## src/rtl/ctrl_uart2fifo_pkg.sv

```systemverilog
// ctrl_uart2fifo_pkg: shared types and constants for the UART-to-FIFO sample reassembler.
package ctrl_uart2fifo_pkg;

    typedef enum logic {
        S_LO = 1'b0,
        S_HI = 1'b1
    } state_t;

    localparam int UART_BYTE_W = 8;

    // Number of sample bits carried in the second (high) byte.
    function automatic int hi_bits_w(input int data_w);
        return data_w - UART_BYTE_W;
    endfunction

endpackage

```

## src/rtl/ctrl_uart2fifo.sv

```systemverilog
// ctrl_uart2fifo: reassembles little-endian byte pairs from the UART receiver into
// DATA_W-bit samples and writes them to the DAC-side FIFO with a one-cycle strobe.
// Framing (nonzero unused high-byte bits) and overflow (FIFO full) drop the pair and
// pulse an error flag; the next byte is always treated as a low byte.
// Optional: define CTRL_UART2FIFO_TIMEOUT_EN to abandon a half-received pair after
// TIMEOUT_CYC idle cycles in the high-byte state.
module ctrl_uart2fifo
    import ctrl_uart2fifo_pkg::*;
#(
    parameter int DATA_W      = 12,
    parameter int TIMEOUT_CYC = 500000
) (
    input  logic                   clk,
    input  logic                   rst_n,
    input  logic                   uart_rx_done,
    input  logic [UART_BYTE_W-1:0] uart_rx_data,
    output logic                   fifo_wrreq,
    output logic [DATA_W-1:0]      fifo_data,
    input  logic                   fifo_full,
    output logic                   err_overflow,
    output logic                   err_frame
);

    localparam int HI_W = hi_bits_w(DATA_W);

    // Bits of the high byte that may legally carry sample data; anything outside
    // is a framing error. With DATA_W=16 the mask is all ones and framing never fails.
    localparam logic [UART_BYTE_W-1:0] HI_MASK = UART_BYTE_W'((1 << HI_W) - 1);

    state_t                 state, state_nx;
    logic [UART_BYTE_W-1:0] lo_byte, lo_byte_nx;
    logic                   wrreq_nx, ovf_nx, frame_nx;
    logic [DATA_W-1:0]      data_nx;
    logic                   frame_bad;

`ifdef CTRL_UART2FIFO_TIMEOUT_EN
    localparam int TIMER_W = (TIMEOUT_CYC > 1) ? $clog2(TIMEOUT_CYC) : 1;
    localparam logic [TIMER_W-1:0] TIMER_LAST = TIMER_W'(TIMEOUT_CYC - 1);

    logic [TIMER_W-1:0] timer;
    logic               timer_expired;

    assign timer_expired = (timer == TIMER_LAST);

    // Idle timer: held at zero in S_LO so it starts from zero on every entry to S_HI.
    always_ff @(posedge clk or negedge rst_n) begin
        if (!rst_n) begin
            timer <= '0;
        end else if (state == S_HI && state_nx == S_HI) begin
            timer <= timer + 1'b1;
        end else begin
            timer <= '0;
        end
    end
`endif

    assign frame_bad = |(uart_rx_data & ~HI_MASK);

    // State, held low byte and registered output pulses.
    always_ff @(posedge clk or negedge rst_n) begin
        if (!rst_n) begin
            state        <= S_LO;
            lo_byte      <= '0;
            fifo_wrreq   <= 1'b0;
            fifo_data    <= '0;
            err_overflow <= 1'b0;
            err_frame    <= 1'b0;
        end else begin
            state        <= state_nx;
            lo_byte      <= lo_byte_nx;
            fifo_wrreq   <= wrreq_nx;
            fifo_data    <= data_nx;
            err_overflow <= ovf_nx;
            err_frame    <= frame_nx;
        end
    end

    // Next-state and next-output decode; pulses default low, fifo_data defaults to hold.
    always_comb begin
        state_nx   = state;
        lo_byte_nx = lo_byte;
        wrreq_nx   = 1'b0;
        ovf_nx     = 1'b0;
        frame_nx   = 1'b0;
        data_nx    = fifo_data;
        case (state)
            S_LO: begin
                if (uart_rx_done) begin
                    lo_byte_nx = uart_rx_data;
                    state_nx   = S_HI;
                end
            end
            S_HI: begin
                if (uart_rx_done) begin
                    state_nx = S_LO;
                    if (frame_bad) begin
                        frame_nx = 1'b1;
                    end else if (fifo_full) begin
                        ovf_nx = 1'b1;
                    end else begin
                        wrreq_nx = 1'b1;
                        data_nx  = {uart_rx_data[HI_W-1:0], lo_byte};
                    end
                end
`ifdef CTRL_UART2FIFO_TIMEOUT_EN
                else if (timer_expired) begin
                    state_nx   = S_LO;
                    lo_byte_nx = '0;
                end
`endif
            end
            default: begin
                state_nx = S_LO;
            end
        endcase
    end

endmodule

```

## config.mk

```make
export PLATFORM = ihp-sg13g2
export DESIGN_NAME = ctrl_uart2fifo
export DESIGN_NICKNAME = d
export VERILOG_FILES = /design/src/rtl/ctrl_uart2fifo_pkg.sv /design/src/rtl/ctrl_uart2fifo.sv
export SDC_FILE = /design/constraint.sdc
export NUM_CORES = 1
export LEC_CHECK = 0
export ABC_AREA = 1
export BUFFER_PORTS_ARGS = -buffer_cell sg13g2_buf_1
export CORE_MARGIN = 20
export CORE_UTILIZATION = 39
export CTS_CLUSTER_DIAMETER = 80
export DETAILED_ROUTE_END_ITERATION = 8
export GPL_ROUTABILITY_DRIVEN = 1
export PLACE_DENSITY = 0.71
export SETUP_SLACK_MARGIN = 0.2
export SLEW_MARGIN = 15
export SYNTH_ARGS = -nofsm -noshare
export SYNTH_HDL_FRONTEND = slang
export SYNTH_SLANG_ARGS = --single-unit
```

## constraint.sdc

```tcl
create_clock -name clk -period 1.1 [get_ports clk]
set_clock_uncertainty 0.1 [all_clocks]
set_input_delay 0.33 -clock clk [delete_from_list [all_inputs] [get_ports clk]]
set_output_delay 0.33 -clock clk [all_outputs]
set_load 0.1 [all_outputs]
```

## ihp-sg13g2_excerpts/config.mk

```make
# Some lines of ihp-sg13g2/config.mk
# A value set with ?= is a default, which the design's own settings replace.
export DONT_USE_CELLS += \
sg13g2_lgcp_1 \
sg13g2_sighold \
sg13g2_slgcp_1 \
sg13g2_dfrbp_2
export IO_PLACER_V ?= Metal2
export IO_PLACER_H ?= Metal3
export MIN_ROUTING_LAYER    ?= Metal2
export MAX_ROUTING_LAYER    ?= Metal5
```

## ihp-sg13g2_excerpts/tech.lef

```lef
# Some lines of ihp-sg13g2/lef/sg13g2_tech.lef
LAYER Metal2
  TYPE ROUTING ;
  DIRECTION VERTICAL ;
  PITCH 0.48 ;
  WIDTH 0.20 ;
END Metal2
LAYER Metal3
  TYPE ROUTING ;
  DIRECTION HORIZONTAL ;
  PITCH 0.42 ;
  WIDTH 0.20 ;
END Metal3
LAYER Metal4
  TYPE ROUTING ;
  DIRECTION VERTICAL ;
  PITCH 0.48 ;
  WIDTH 0.20 ;
END Metal4
LAYER Metal5
  TYPE ROUTING ;
  DIRECTION HORIZONTAL ;
  PITCH 0.42 ;
  WIDTH 0.20 ;
END Metal5
# Some lines of ihp-sg13g2/lef/sg13g2_stdcell.lef
SITE CoreSite
  CLASS CORE ;
  SIZE 0.48 BY 3.78 ;
END CoreSite
```

## ihp-sg13g2_excerpts/setRC.tcl

```tcl
# Some lines of ihp-sg13g2/setRC.tcl
# kohm/um and pF/um, for estimates until the routed wires are extracted.
set_layer_rc -layer Metal2 -resistance 2.53519E-03 -capacitance 1.69121E-04
set_layer_rc -layer Metal3 -resistance 1.54329E-03 -capacitance 1.82832E-04
set_layer_rc -layer Metal4 -resistance 6.31424E-04 -capacitance 1.66454E-04
set_layer_rc -layer Metal5 -resistance 6.84051E-04 -capacitance 8.57431E-05
set_wire_rc -signal -resistance 2.07259E-03 -capacitance 1.73072E-04
set_wire_rc -clock -resistance 2.48603E-03 -capacitance 1.44812E-04
```

## ihp-sg13g2_excerpts/cells.lib

```liberty
/* An excerpt, not the whole library; the values are those that the flow read. Cells: for some kinds
   of gate, the type with the most instances after synthesis of run 1. It also covers part of the
   worst setup path after layout of run 1. Delay tables are given for some arcs of that path, cut to
   the rows and columns near its slews and loads. The other tables are samples, cut to their first
   index points. Everything else is left out. */
/* ihp-sg13g2/lib/sg13g2_stdcell_typ_1p20V_25C.lib */
library (sg13g2_stdcell_typ_1p20V_25C) {
  delay_model : table_lookup;
  capacitive_load_unit (1,pf);
  leakage_power_unit : "1pW";
  time_unit : "1ns";
  voltage_unit : "1V";
  nom_temperature : 25;
  nom_voltage : 1.2;
  operating_conditions (sg13g2_stdcell_typ_1p20V_25C) {
    process : 1;
    temperature : 25;
    voltage : 1.2;
  }
  power_lut_template (POWER_7x7ds1) {
    variable_1 : input_transition_time;
    variable_2 : total_output_net_capacitance;
  }
  lu_table_template (TIMING_DELAY_7x7ds1) {
    variable_1 : input_net_transition;
    variable_2 : total_output_net_capacitance;
  }
  power_lut_template (passive_POWER_7x1ds1) {
    variable_1 : input_transition_time;
  }
  cell (sg13g2_buf_16) {
    area : 45.36;
    pin (X) {
      direction : "output";
      function : "A";
      timing () {
        related_pin : "A";
        timing_sense : positive_unate;
        timing_type : combinational;
        cell_rise (TIMING_DELAY_7x7ds1) {
          index_1 ("0.0186, 0.0966");
          index_2 ("0.001, 0.3744, 0.624");
          values ( \
            "0.0559696, 0.129942, 0.174003", \
            "0.09361, 0.168776, 0.212744" \
          );
        }
      }
    }
    pin (A) {
      direction : "input";
      capacitance : 0.0170499;
      rise_capacitance : 0.0173358;
      fall_capacitance : 0.016764;
    }
  }
  cell (sg13g2_dfrbpq_1) {
    area : 48.9888;
    cell_leakage_power : 510.516;
    pin (Q) {
      direction : "output";
      function : "IQ";
    }
    pin (CLK) {
      direction : "input";
      capacitance : 0.00276968;
      rise_capacitance : 0.00296935;
      fall_capacitance : 0.00253673;
      internal_power () {
        rise_power (passive_POWER_7x1ds1) {
          index_1 ("0.0186, 0.0966");
          values ( \
            "0.0110468, 0.0106605" \
          );
        }
      }
    }
    pin (D) {
      direction : "input";
      capacitance : 0.00141962;
      rise_capacitance : 0.00140953;
      fall_capacitance : 0.00142972;
    }
    pin (RESET_B) {
      direction : "input";
      capacitance : 0.00508666;
      rise_capacitance : 0.00509659;
      fall_capacitance : 0.00507838;
    }
    ff (IQ,IQN) {
      clear : "RESET_B'";
      clocked_on : "CLK";
      next_state : "D";
    }
  }
  cell (sg13g2_dfrbpq_2) {
    area : 50.8032;
    pin (Q) {
      direction : "output";
      function : "IQ";
      timing () {
        related_pin : "CLK";
        timing_sense : non_unate;
        timing_type : rising_edge;
        cell_rise (TIMING_DELAY_7x7ds1) {
          index_1 ("0.0186, 0.0966");
          index_2 ("0.001, 0.0468");
          values ( \
            "0.167479, 0.239245", \
            "0.205028, 0.276785" \
          );
        }
      }
    }
    pin (CLK) {
      direction : "input";
      capacitance : 0.00277906;
      rise_capacitance : 0.00297907;
      fall_capacitance : 0.00254571;
    }
    pin (D) {
      direction : "input";
      capacitance : 0.00142328;
      rise_capacitance : 0.00141333;
      fall_capacitance : 0.00143324;
    }
    pin (RESET_B) {
      direction : "input";
      capacitance : 0.00513072;
      rise_capacitance : 0.00514108;
      fall_capacitance : 0.00512209;
    }
    ff (IQ,IQN) {
      clear : "RESET_B'";
      clocked_on : "CLK";
      next_state : "D";
    }
  }
  cell (sg13g2_mux2_1) {
    area : 18.144;
    cell_leakage_power : 246.339;
    pin (X) {
      direction : "output";
      function : "(!S*A0)+(S*A1)";
    }
    pin (A0) {
      direction : "input";
      capacitance : 0.00278055;
      rise_capacitance : 0.00282301;
      fall_capacitance : 0.00273808;
    }
    pin (A1) {
      direction : "input";
      capacitance : 0.00288461;
      rise_capacitance : 0.0029269;
      fall_capacitance : 0.00284232;
    }
    pin (S) {
      direction : "input";
      capacitance : 0.00505031;
      rise_capacitance : 0.00509659;
      fall_capacitance : 0.00500403;
    }
  }
  cell (sg13g2_nor2_2) {
    area : 10.8864;
    cell_leakage_power : 165.861;
    pin (Y) {
      direction : "output";
      function : "!(A+B)";
      internal_power () {
        related_pin : "B";
        rise_power (POWER_7x7ds1) {
          index_1 ("0.0186, 0.0966, 0.174");
          index_2 ("0.001, 0.0234, 0.039");
          values ( \
            "0.00430898, 0.00512855, 0.00522908", \
            "0.00426002, 0.00455187, 0.00466614", \
            "0.00459153, 0.00448406, 0.0045946" \
          );
        }
      }
    }
    pin (A) {
      direction : "input";
      capacitance : 0.00580332;
      rise_capacitance : 0.0057576;
      fall_capacitance : 0.00584904;
    }
    pin (B) {
      direction : "input";
      capacitance : 0.00560432;
      rise_capacitance : 0.00575112;
      fall_capacitance : 0.00545751;
    }
  }
}
```

# Word-level counts from Yosys, hierarchy flattened
# Cells that the tools add are included.
# totals
in_bits	12
ff_bits	24
elab_cells	26
# op_classes
bitwise_logic	3
n_reduce_logical	3
mux	14
# ops
operator	n
1-bit 2-to-1 mux	13
4-bit AND reduction	1
4-bit OR reduction	1
1-bit inverter	3
1-bit case mux with 2 select lines	1
2-bit AND reduction	1

# Longest topological paths before layout
# Gate-level depths: netlist of run 1.
# logic_depth
ltp_word	4
ltp_mapped	6

# Worst setup path after synthesis of run 1
# Ideal clock, no wire load.
# synth_timing
path_kind	input to register
from	input port fifo_full
to	register fifo_data[11]
cell_stages	6
n_path_buf	1
setup_slack_ps	74
setup_ps	121
t_arrival_ps	805
cell_sequence	inv_2 > nand3_1 > nor2_2 > buf_8 > nor2_2 > nor2_2
# synth_via
elab_chain_len	2
# synth_lines
item	line	rtl
start, declared	ctrl_uart2fifo.sv:19	input logic fifo_full,
1-bit inverter (no line)	-	
4-bit AND reduction (no line)	-	
end signal, assigned	ctrl_uart2fifo.sv:72	fifo_data <= data_nx;
end, declared	ctrl_uart2fifo.sv:18	output logic [DATA_W-1:0] fifo_data,
# No other way between the ends.
# A chain may end at the register's enable or synchronous reset.

# Worst setup path in the final report of run 1
# layout_timing
from	register fifo_data[8]
to	output port fifo_data[8]
# No word-level cell between the ends.

# Use of the excerpt's cells after synthesis of run 1
# synth_cell_usage
lib_cell	n	area_um2
dfrbpq_1	24	1175.7
nor2_2	21	228.6
mux2_1	8	145.2
other types (13)	30	359.3
all cells	83	1908.7

# Worst setup path after layout of run 1, arc by arc
# Extracted parasitics: loads include the wires, and delays are computed at the effective capacitance, not at the whole load.
# layout_launch
path_kind	register to output
launch_clock_arrival_ns	0.1934
# layout_arcs
lib_cell	pins	edge_in_out	input_wire_delay_ns	input_slew_ns	fanout	load_cap_pF	arc_delay_ns	t_out_ns
dfrbpq_2	CLK->Q	rise->rise	0.0000	0.0455	2	0.0262	0.2197	0.4131
buf_16	A->X	rise->rise	0.0005	0.0647	1	0.1068	0.0979	0.5115
# layout_capture
t_arrival_ns	0.5145
required_time_ns	0.6700
setup_slack_ns	0.1555

==> results of run 1 <==
repair_timing:
| item | CTS | global route |
|---|---|---|
| endpoints found under the setup margin | 27 | 37 |
| pin swaps | 10 | 7 |
| setup buffers | 11 | 4 |
| endpoints found under the hold margin | 0 | 0 |
| gates resized for setup | 56 | 12 |
| cloned | 0 | 0 |
routing by layer:
metal	part of all wire	up-vias
Metal1	-	409
Metal4	0.00055	0
Metal5	0	-
Metal3	0.39	2
Metal2	0.61	353
power by group:
part,internal [W],total (W),switching (W)
Clock,0.000168,0.000353,0.000185
Sequential,0.00172,0.00194,0.000223
Combinational,0.00103,0.00198,0.000955
state kept, by name, indices dropped and copies added, names as in the netlist:
signal / flops
fifo_data: 12
lo_byte: 8
err_frame: 1
err_overflow: 1
fifo_wrreq: 1
state: 1
how the worst min path moves through the flow:
stage / to / cells after the start
floorplan: state$_DFF_PN0_ / 1
global placement: state$_DFF_PN0_ / 1
detailed placement: fifo_data[10]$_DFFE_PN0P_ / 2
CTS: fifo_data[10]$_DFFE_PN0P_ / 2
global route: lo_byte[5]$_DFFE_PN0P_ / 2
finish: lo_byte[5]$_DFFE_PN0P_ / 2
through the flow:
step / instance area [um2] / power, W / setup slack, ns
after floorplan: 1927 / 0.002786 / 0.08307
after global placement: 2330 / 0.003145 / -0.04696
after detailed placement: 2330 / 0.003170 / -0.05454
after CTS: 2963 / 0.004198 / 0.1424
after global routing: 3114 / 0.004413 / 0.1148
final: 3114 / 0.004275 / 0.1555
cells in the mapped netlist (all sizes together):
cell type	count	area, um2
nand3	2	18.14
nor3	12	181.4
nand2b	1	9.072
buf	4	54.43
and3	1	12.70
inv	1	7.258
mux2	8	145.2
xor2	1	14.52
dfrbpq	24	1176
nor2	28	279.4
nand2	1	10.89
cell type report:
cell class	instances	area (um2)	area share
Clock buffer	5	72.58	0.02331
Inverter	1	18.14	0.005828
Multi-Input combinational cell	54	689.5	0.2214
Timing Repair Buffer	57	1130	0.3631
Sequential cell	24	1203	0.3864
kinds of logic (layout without fill, tap and decap cells):
logic type,count (synthesis),after routing,synth area share
DFF,24,24,0.6160
muxes,8,8,0.07605
xor gates and xnor gates,1,1,0.007605
buffers and inverters,5,63,0.03232
and+or+nand+nor,45,45,0.2681
==> impl_metrics.toml, run 1 <==
[worst_setup_path]
setup.reg_to_reg.worst_slack_ns = 0.21
crit_arrival_ns = 0.51
timing.critical_path.fanout_max = 2
critPathMaxStageDelay_ns = 0.22
worst_setup_path_endpoint = "fifo_data[8]"
worstSetupStartpointType = "flop"
crit_chain = "buf_16"
worstPathBufferInverterCount = 1
crit_path_top_delay_cell = "sg13g2_dfrbpq_2"
criticalPathCategory = "flop to output pin"
r2r_start = "state$_DFF_PN0_"
worstReg2RegEnd = "fifo_data[0]$_DFFE_PN0P_"
end_kind = "output pin"
cpLargestDelayFamily = "flip-flops"
worstSetupPathDepth = 1
worstRegToRegCells = 5
timing.critical_path.required_ns = 0.67
startpoint = "fifo_data[8]$_DFFE_PN0P_"

[synthesis]
post_synth_inst_count = 83
postSynthRegisterBits = 24
synthDistinctLibCells = 16
synth-warning-count = 1
syn-cell-area_um2 = 1909
synth_seq_area_share = 0.6160
avgSynthCellArea_um2 = 23.00
postSynthNetCount = 95

[clock_tree]
cts.sinks = 24
postCtsHoldBufs = 0
clkLatencyLatePin_ns = 0.19
cts_made_buffers = 5
ctsRootBufferMaster = "sg13g2_buf_4"
clock_tree.buffer_depth = 2
tritoncts = "built"
cts_htree_levels = 2
clkTransAtPathRegs_ns = 0.05

[floorplanning]
well_tap_count = 0
fp.coreArea_um2 = 4473
ioPinCount = 27
die_w_um = 110.0
die_area_um2 = 12090
chip_height_um = 110.0
initial_utilization = 0.4268
rows = 17

[route]
antenna_violating_nets_post_route = 0
initialDrtViolationCount = 41
metal3WireLength_um = 1402
wirelength_um = 3627
route.detailed.wl_per_inst_um = 25.72
wl_metal4_um = 2
remaining_drc_errors = 0
route.layer.metal2.wl_um = 2222
vias_per_inst = 5.418
drt_first_pass_iters = 3
dr_total_vias = 764

[timing]
fmaxAchievable_ghz = 1.059
setup_tns_ns = 0
min_period_over_period = 0.8587
slew-limit-headroom = 0.9315
timing_worst_slew_pin_value_ns = 0.1717
rsz0062_at_grt = "yes"
number_of_max_fanout_violations_in_the_final_report = 0
timing.final.hold_violations = 0
report.final.setup_viol = 0
period_needed_ns = 0.9445
final_max_slew_viol_count = 0
fin_worst_hold_slack_ns = 0.2309

[grt]
grt_first_pass_wirelength_um = 5536
grt_usage = 0.04386
first_global_vias = 842
grt.metal3_usage = 0.06322
antenna_found_initial = 0
grt_start_max_net_pins = 9
grt_busiest_layer = "Metal2"
grt_util_metal4 = 0
use_metal2 = 0.1197
grt_overflow = 0

[place]
numPortBuffers = 26
routabilityCongestion = 0.4809
dp.final_hpwl_um = 2501
placed_cells = 121

[job]
cap_violations = 0

[power]
power-per-cell-area_nw_per_um2 = 1373
power.leakage_nw = 125.8
ir_worst_vdd_mv = 9.236

[cells_and_area]
mostFrequentLayoutCells = "sg13g2_nor2_2 (26), sg13g2_buf_1 (24), sg13g2_dfrbpq_2 (15)"
final_net_count = 155
layout_commonest_cell = "sg13g2_nor2_2"
fill_cells = 182
finish.utilization = 0.6961
area.growth.synth_to_final_pct = 63.12
final-instance-count-excl-fill = 141
antenna_cells_inserted = 0
layout-drive-gt1-share = 0.6454

[min_path]
hold_path_startpoint = "uart_rx_data[5]"
hold_path_class = "primary input to flop"

[status]
run_status = "finished, final reports clean"
No activity file was read; power rests on OpenSTA's default activity.
==> run 2: changes to the inputs <==
- PLACE_DENSITY: 0.71 -> 0.64
==> run 2 against run 1 <==
Against the previous run: via count up 0.79%; setup slack got worse by 0.039 ns; utilization grew 0.53 points; sequential power is essentially flat; critical endpoint is now fifo_data[10]$_DFFE_PN0P_; largest cell class unchanged; highest routed layer unchanged.
==> impl_metrics.toml, run 2 (synthesis results as in run 1) <==
[status]
run_status = "finished, final reports clean"

[timing]
number_of_max_fanout_violations_in_the_final_report = 0
fin_worst_hold_slack_ns = 0.2238
min_period_over_period = 0.8940
slew-limit-headroom = 0.9405
fmaxAchievable_ghz = 1.017
period_needed_ns = 0.9834
timing.final.hold_violations = 0
final_max_slew_viol_count = 0
report.final.setup_viol = 0
rsz0062_at_grt = "yes"
setup_tns_ns = 0
timing_worst_slew_pin_value_ns = 0.1492

[worst_setup_path]
r2r_start = "state$_DFF_PN0_"
timing.critical_path.required_ns = 1.07
critical-path-top-cell-by-count = "sg13g2_nor2_2"
setup.reg_to_reg.worst_slack_ns = 0.14
worstRegToRegCells = 7
worstSetupStartpointType = "primary input"
worstReg2RegEnd = "fifo_data[10]$_DFFE_PN0P_"
worstPathBufferInverterCount = 4
criticalPathCategory = "primary input to flop"
crit_chain = "buf_1 > nand3_1 > buf_4 > nor2_2 > buf_2 > buf_8 > nor2_2 > nor2_1"
cpLargestDelayFamily = "buffers and inverters"
end_kind = "flop"
timing.critical_path.fanout_max = 4
crit_arrival_ns = 0.95
crit_path_top_delay_cell = "sg13g2_nand3_1"
critPathMaxStageDelay_ns = 0.10

[clock_tree]
ctsRootBufferMaster = "sg13g2_buf_4"
cts.sinks = 24
cts_htree_levels = 2
clock_tree.buffer_depth = 2
postCtsHoldBufs = 0
tritoncts = "built"
clkTransAtPathRegs_ns = 0.04
cts_made_buffers = 5
clkLatencyLatePin_ns = 0.19

[floorplanning]
rows = 17
ioPinCount = 27
fp.coreArea_um2 = 4473
initial_utilization = 0.4268
die_area_um2 = 12090
chip_height_um = 110.0
die_w_um = 110.0
well_tap_count = 0

[grt]
grt_first_pass_wirelength_um = 5486
grt_usage = 0.04191
first_global_vias = 841
grt_overflow = 0
antenna_found_initial = 0
grt_start_max_net_pins = 9

[cells_and_area]
mostFrequentLayoutCells = "sg13g2_buf_1 (27), sg13g2_nor2_2 (25), sg13g2_dfrbpq_2 (15)"
antenna_cells_inserted = 0
layout-drive-gt1-share = 0.6351
max_flop_register = "fifo_data"
fill_cells = 195
top_regs = "fifo_data x12, lo_byte x8"
seq_area_um2 = 1203
final-instance-count-excl-fill = 148
area.growth.synth_to_final_pct = 64.35
largest_register_ff_count = 12
layout_commonest_cell = "sg13g2_buf_1"
final_net_count = 162
finish.utilization = 0.7014
multi_input_area_um2 = 685.8

[route]
drt_first_pass_iters = 3
dr_total_vias = 770
remaining_drc_errors = 0
route.detailed.wl_per_inst_um = 24.72
antenna_violating_nets_post_route = 0
initialDrtViolationCount = 54
vias_per_inst = 5.203
wirelength_um = 3658

[place]
routabilityCongestion = 0.4826
dp.final_hpwl_um = 2566
numPortBuffers = 26
placed_cells = 125

[power]
power-per-cell-area_nw_per_um2 = 1344
power.leakage_nw = 122.2
ir_worst_vdd_mv = 9.236

[min_path]
hold_path_startpoint = "fifo_data[7]$_DFFE_PN0P_"
worstHoldEndpoint = "fifo_data[7]$_DFFE_PN0P_"
holdPathStages = 2
hold_path_class = "flop to flop"

[job]
cap_violations = 0
[run 2: cell types whose count changed in the layout (fill, tap and decap cells not counted), sizes merged]
| cell | previous run | this run |
|---|---|---|
| buf | 62 | 69 |
[run 2: power by group]
group / internal, W / switching [W] / total [W]
Sequential: 0.00172 / 0.000217 / 0.00193
Clock: 0.000168 / 0.000179 / 0.000347
Combinational: 0.000978 / 0.000956 / 0.00193
Total: 0.00286 / 0.00135 / 0.00422
[run 2: metrics by stage]
step                total power (W)  setup WS (ns)  area [um2]
floorplan                  0.002786        0.08307        1927
global placement           0.003149       -0.05720        2344
detailed placement         0.003172       -0.06664        2344
CTS                        0.004106         0.1550        2948
global route               0.004352        0.09078        3137
finish                     0.004216         0.1166        3137
[run 2: area by class of cell]
type / count / share of cell area
sequential: 24 / 0.3835
timing repair buffer: 64 / 0.3690
multi-input combinational: 54 / 0.2186
clock buffer: 5 / 0.02313
inverter: 1 / 0.005784
[run 2: routing by layer]
layer	up-vias	part of all wire	wire (um)	GRT usage
Metal1	426	-	-	-
Metal4	0	0.0046	17	0
Metal2	340	0.59	2147	0.1161
Metal3	4	0.41	1493	0.05908
Metal5	-	0	0	0
[run 2: timing repair]
item	in CTS	in global routing
pin swaps	6	9
endpoints found under the setup margin	28	33
resized for setup	52	16
setup buffers	13	5
[run 2: worst max path at each step]
stage	from	to	slack, ns	depth (start not counted)
detailed placement	fifo_full	fifo_data[9]$_DFFE_PN0P_	-0.07	7
global route	uart_rx_done	fifo_data[10]$_DFFE_PN0P_	0.09	8
global placement	fifo_full	fifo_data[7]$_DFFE_PN0P_	-0.06	7
floorplan	fifo_full	fifo_data[11]$_DFFE_PN0P_	0.08	6
CTS	fifo_data[1]$_DFFE_PN0P_	fifo_data[1]	0.16	1
finish	uart_rx_done	fifo_data[10]$_DFFE_PN0P_	0.12	8
[run 2: worst reg2reg max path: cells and delay by family, from the launching register on]
family	cells	stage delay [ns]
simple gates	4	0.27
buf+inv	3	0.27
flops	1	0.19
==> run 3: changes to the inputs <==
- SLEW_MARGIN: 15 -> 40
- clock period: 1.1 -> 0.95 ns (I/O delays scaled with it)
==> run 3 against run 2 <==
Against the previous run: die area stayed put; sequential share of layout area is 0.32 points lower; largest cell class unchanged; global-route usage is 0.18 points higher; utilization is 0.49 points higher; sequential power is 16% higher; largest power group is now combinational logic; non-clock buffer count is 2 higher; worst hold slack worse by 0.045 ns; setup slack worse by 0.089 ns.
==> impl_metrics.toml, run 3 (synthesis results as in run 1) <==
[status]
run_status = "finished, final reports clean"

[job]
cap_violations = 0

[grt]
grt_overflow = 0
grt_busiest_layer = "Metal2"
grt.metal3_usage = 0.07090
grt_first_pass_wirelength_um = 5536
first_global_vias = 861
use_metal2 = 0.1086
grt_util_metal4 = 0
grt_start_max_net_pins = 9
antenna_found_initial = 0
grt_usage = 0.04369

[route]
wirelength_um = 3720
route.detailed.wl_per_inst_um = 24.47
initialDrtViolationCount = 47
vias_per_inst = 5.112
drt_first_pass_iters = 4
antenna_violating_nets_post_route = 0
dr_total_vias = 777
remaining_drc_errors = 0

[floorplanning]
fp.coreArea_um2 = 4473
die_area_um2 = 12090
ioPinCount = 27
rows = 17
die_w_um = 110.0
well_tap_count = 0
chip_height_um = 110.0
initial_utilization = 0.4268

[cells_and_area]
area.growth.synth_to_final_pct = 65.49
antenna_cells_inserted = 0
multi_input_area_um2 = 691.3
finish.utilization = 0.7063
final-instance-count-excl-fill = 152
largest_register_ff_count = 12
layout_commonest_cell = "sg13g2_buf_1"
mostFrequentLayoutCells = "sg13g2_buf_1 (34), sg13g2_nor2_2 (25), sg13g2_dfrbpq_2 (14), sg13g2_buf_16 (14), sg13g2_buf_2 (11)"
fill_cells = 191
max_flop_register = "fifo_data"
top_regs = "fifo_data x12, lo_byte x8"
layout-drive-gt1-share = 0.5987
final_net_count = 164
seq_area_um2 = 1201

[clock_tree]
postCtsHoldBufs = 0
cts.sinks = 24
tritoncts = "built"
cts_made_buffers = 5
ctsRootBufferMaster = "sg13g2_buf_4"
cts_htree_levels = 2
clkTransAtPathRegs_ns = 0.05
clock_tree.buffer_depth = 2
clkLatencyLatePin_ns = 0.20

[timing]
period_needed_ns = 0.9229
fin_worst_hold_slack_ns = 0.1788
fmaxAchievable_ghz = 1.084
final_max_slew_viol_count = 0
timing_worst_slew_pin_value_ns = 0.1986
timing.final.hold_violations = 0
min_period_over_period = 0.9714
rsz0062_at_grt = "yes"
slew-limit-headroom = 0.9208
report.final.setup_viol = 0
number_of_max_fanout_violations_in_the_final_report = 0

[place]
routabilityCongestion = 0.5094
numPortBuffers = 26
placed_cells = 126
dp.final_hpwl_um = 2672

[worst_setup_path]
criticalPathCategory = "flop to flop"
cpLargestDelayFamily = "simple AND/OR/NAND/NOR gates"
worstPathBufferInverterCount = 2
timing.critical_path.fanout_max = 4
critical-path-top-cell-by-count = "sg13g2_nor2_2"
worstSetupStartpointType = "flop"
crit_path_top_delay_cell = "sg13g2_dfrbpq_1"
critPathMaxStageDelay_ns = 0.19
end_kind = "flop"
crit_arrival_ns = 0.90
timing.critical_path.required_ns = 0.92
crit_chain = "nand3_1 > nor2_2 > buf_2 > buf_8 > nor2_2 > nor2_1"

[power]
fin_total_pwr_w = 0.005072
power.leakage_nw = 121.4
power-per-cell-area_nw_per_um2 = 1606
ir_worst_vdd_mv = 12.66

[min_path]
hold_path_class = "primary input to flop"
[run 3: changes by cell type in the layout (fill, tap and decap cells not counted), sizes merged]
cell,previous run,this run
buf,69,73
[run 3: final timing paths]
path                                              from                         to  slack, ns  depth (start not counted)
worst max-delay path                   state$_DFF_PN0_   fifo_data[9]$_DFFE_PN0P_       0.03                          6
worst max register to register         state$_DFF_PN0_   fifo_data[9]$_DFFE_PN0P_       0.03                          6
min in group asynchronous                        rst_n     lo_byte[3]$_DFFE_PN0P_       0.36                          2
worst min-delay path                         fifo_full     err_overflow$_DFF_PN0_       0.18                          3
max in group asynchronous                        rst_n  fifo_data[11]$_DFFE_PN0P_       0.28                          2
worst min register to register  lo_byte[6]$_DFFE_PN0P_     lo_byte[6]$_DFFE_PN0P_       0.24                          1
[run 3: through the flow]
step	setup slack, ns	setup TNS, ns	cell area (um2)
after global placement	-0.1468	-2.198	2511
after global routing	-0.03200	-0.1198	3159
after CTS	0.04468	0	3008
after floorplan	-0.01315	-0.1183	1967
after detailed placement	-0.1757	-2.864	2511
final	0.02713	0	3159
[run 3: layer usage]
layer / wire length, um / part of all wire / up-vias
Metal2: 2071 / 0.56 / 345
Metal5: 0 / 0 / -
Metal4: 10 / 0.0027 / 0
Metal3: 1638 / 0.44 / 2
Metal1: - / - / 430
[run 3: power by group]
part	internal, W	switching [W]
Combinational	0.00126	0.00113
Sequential	0.00198	0.000255
Clock	0.000218	0.000221
[run 3: cell type report]
class / count / share of cell area
clock buffers: 7 / 0.02757
inverters: 1 / 0.005744
repair buffers: 66 / 0.3676
flip-flops and latches: 24 / 0.3802
multi-input cells: 54 / 0.2188
[run 3: repair_timing]
action / CTS / global route
gates resized for setup: 22 / 11
gates cloned: 0 / 0
pin swaps: 2 / 10
setup endpoints to repair: 36 / 37
setup buffers: 13 / 6
[run 3: tightest hold or removal path, cell delays in order]
cell            delay, ns
sg13g2_buf_4         0.07
sg13g2_nand3_1       0.05
sg13g2_nor2_1        0.03
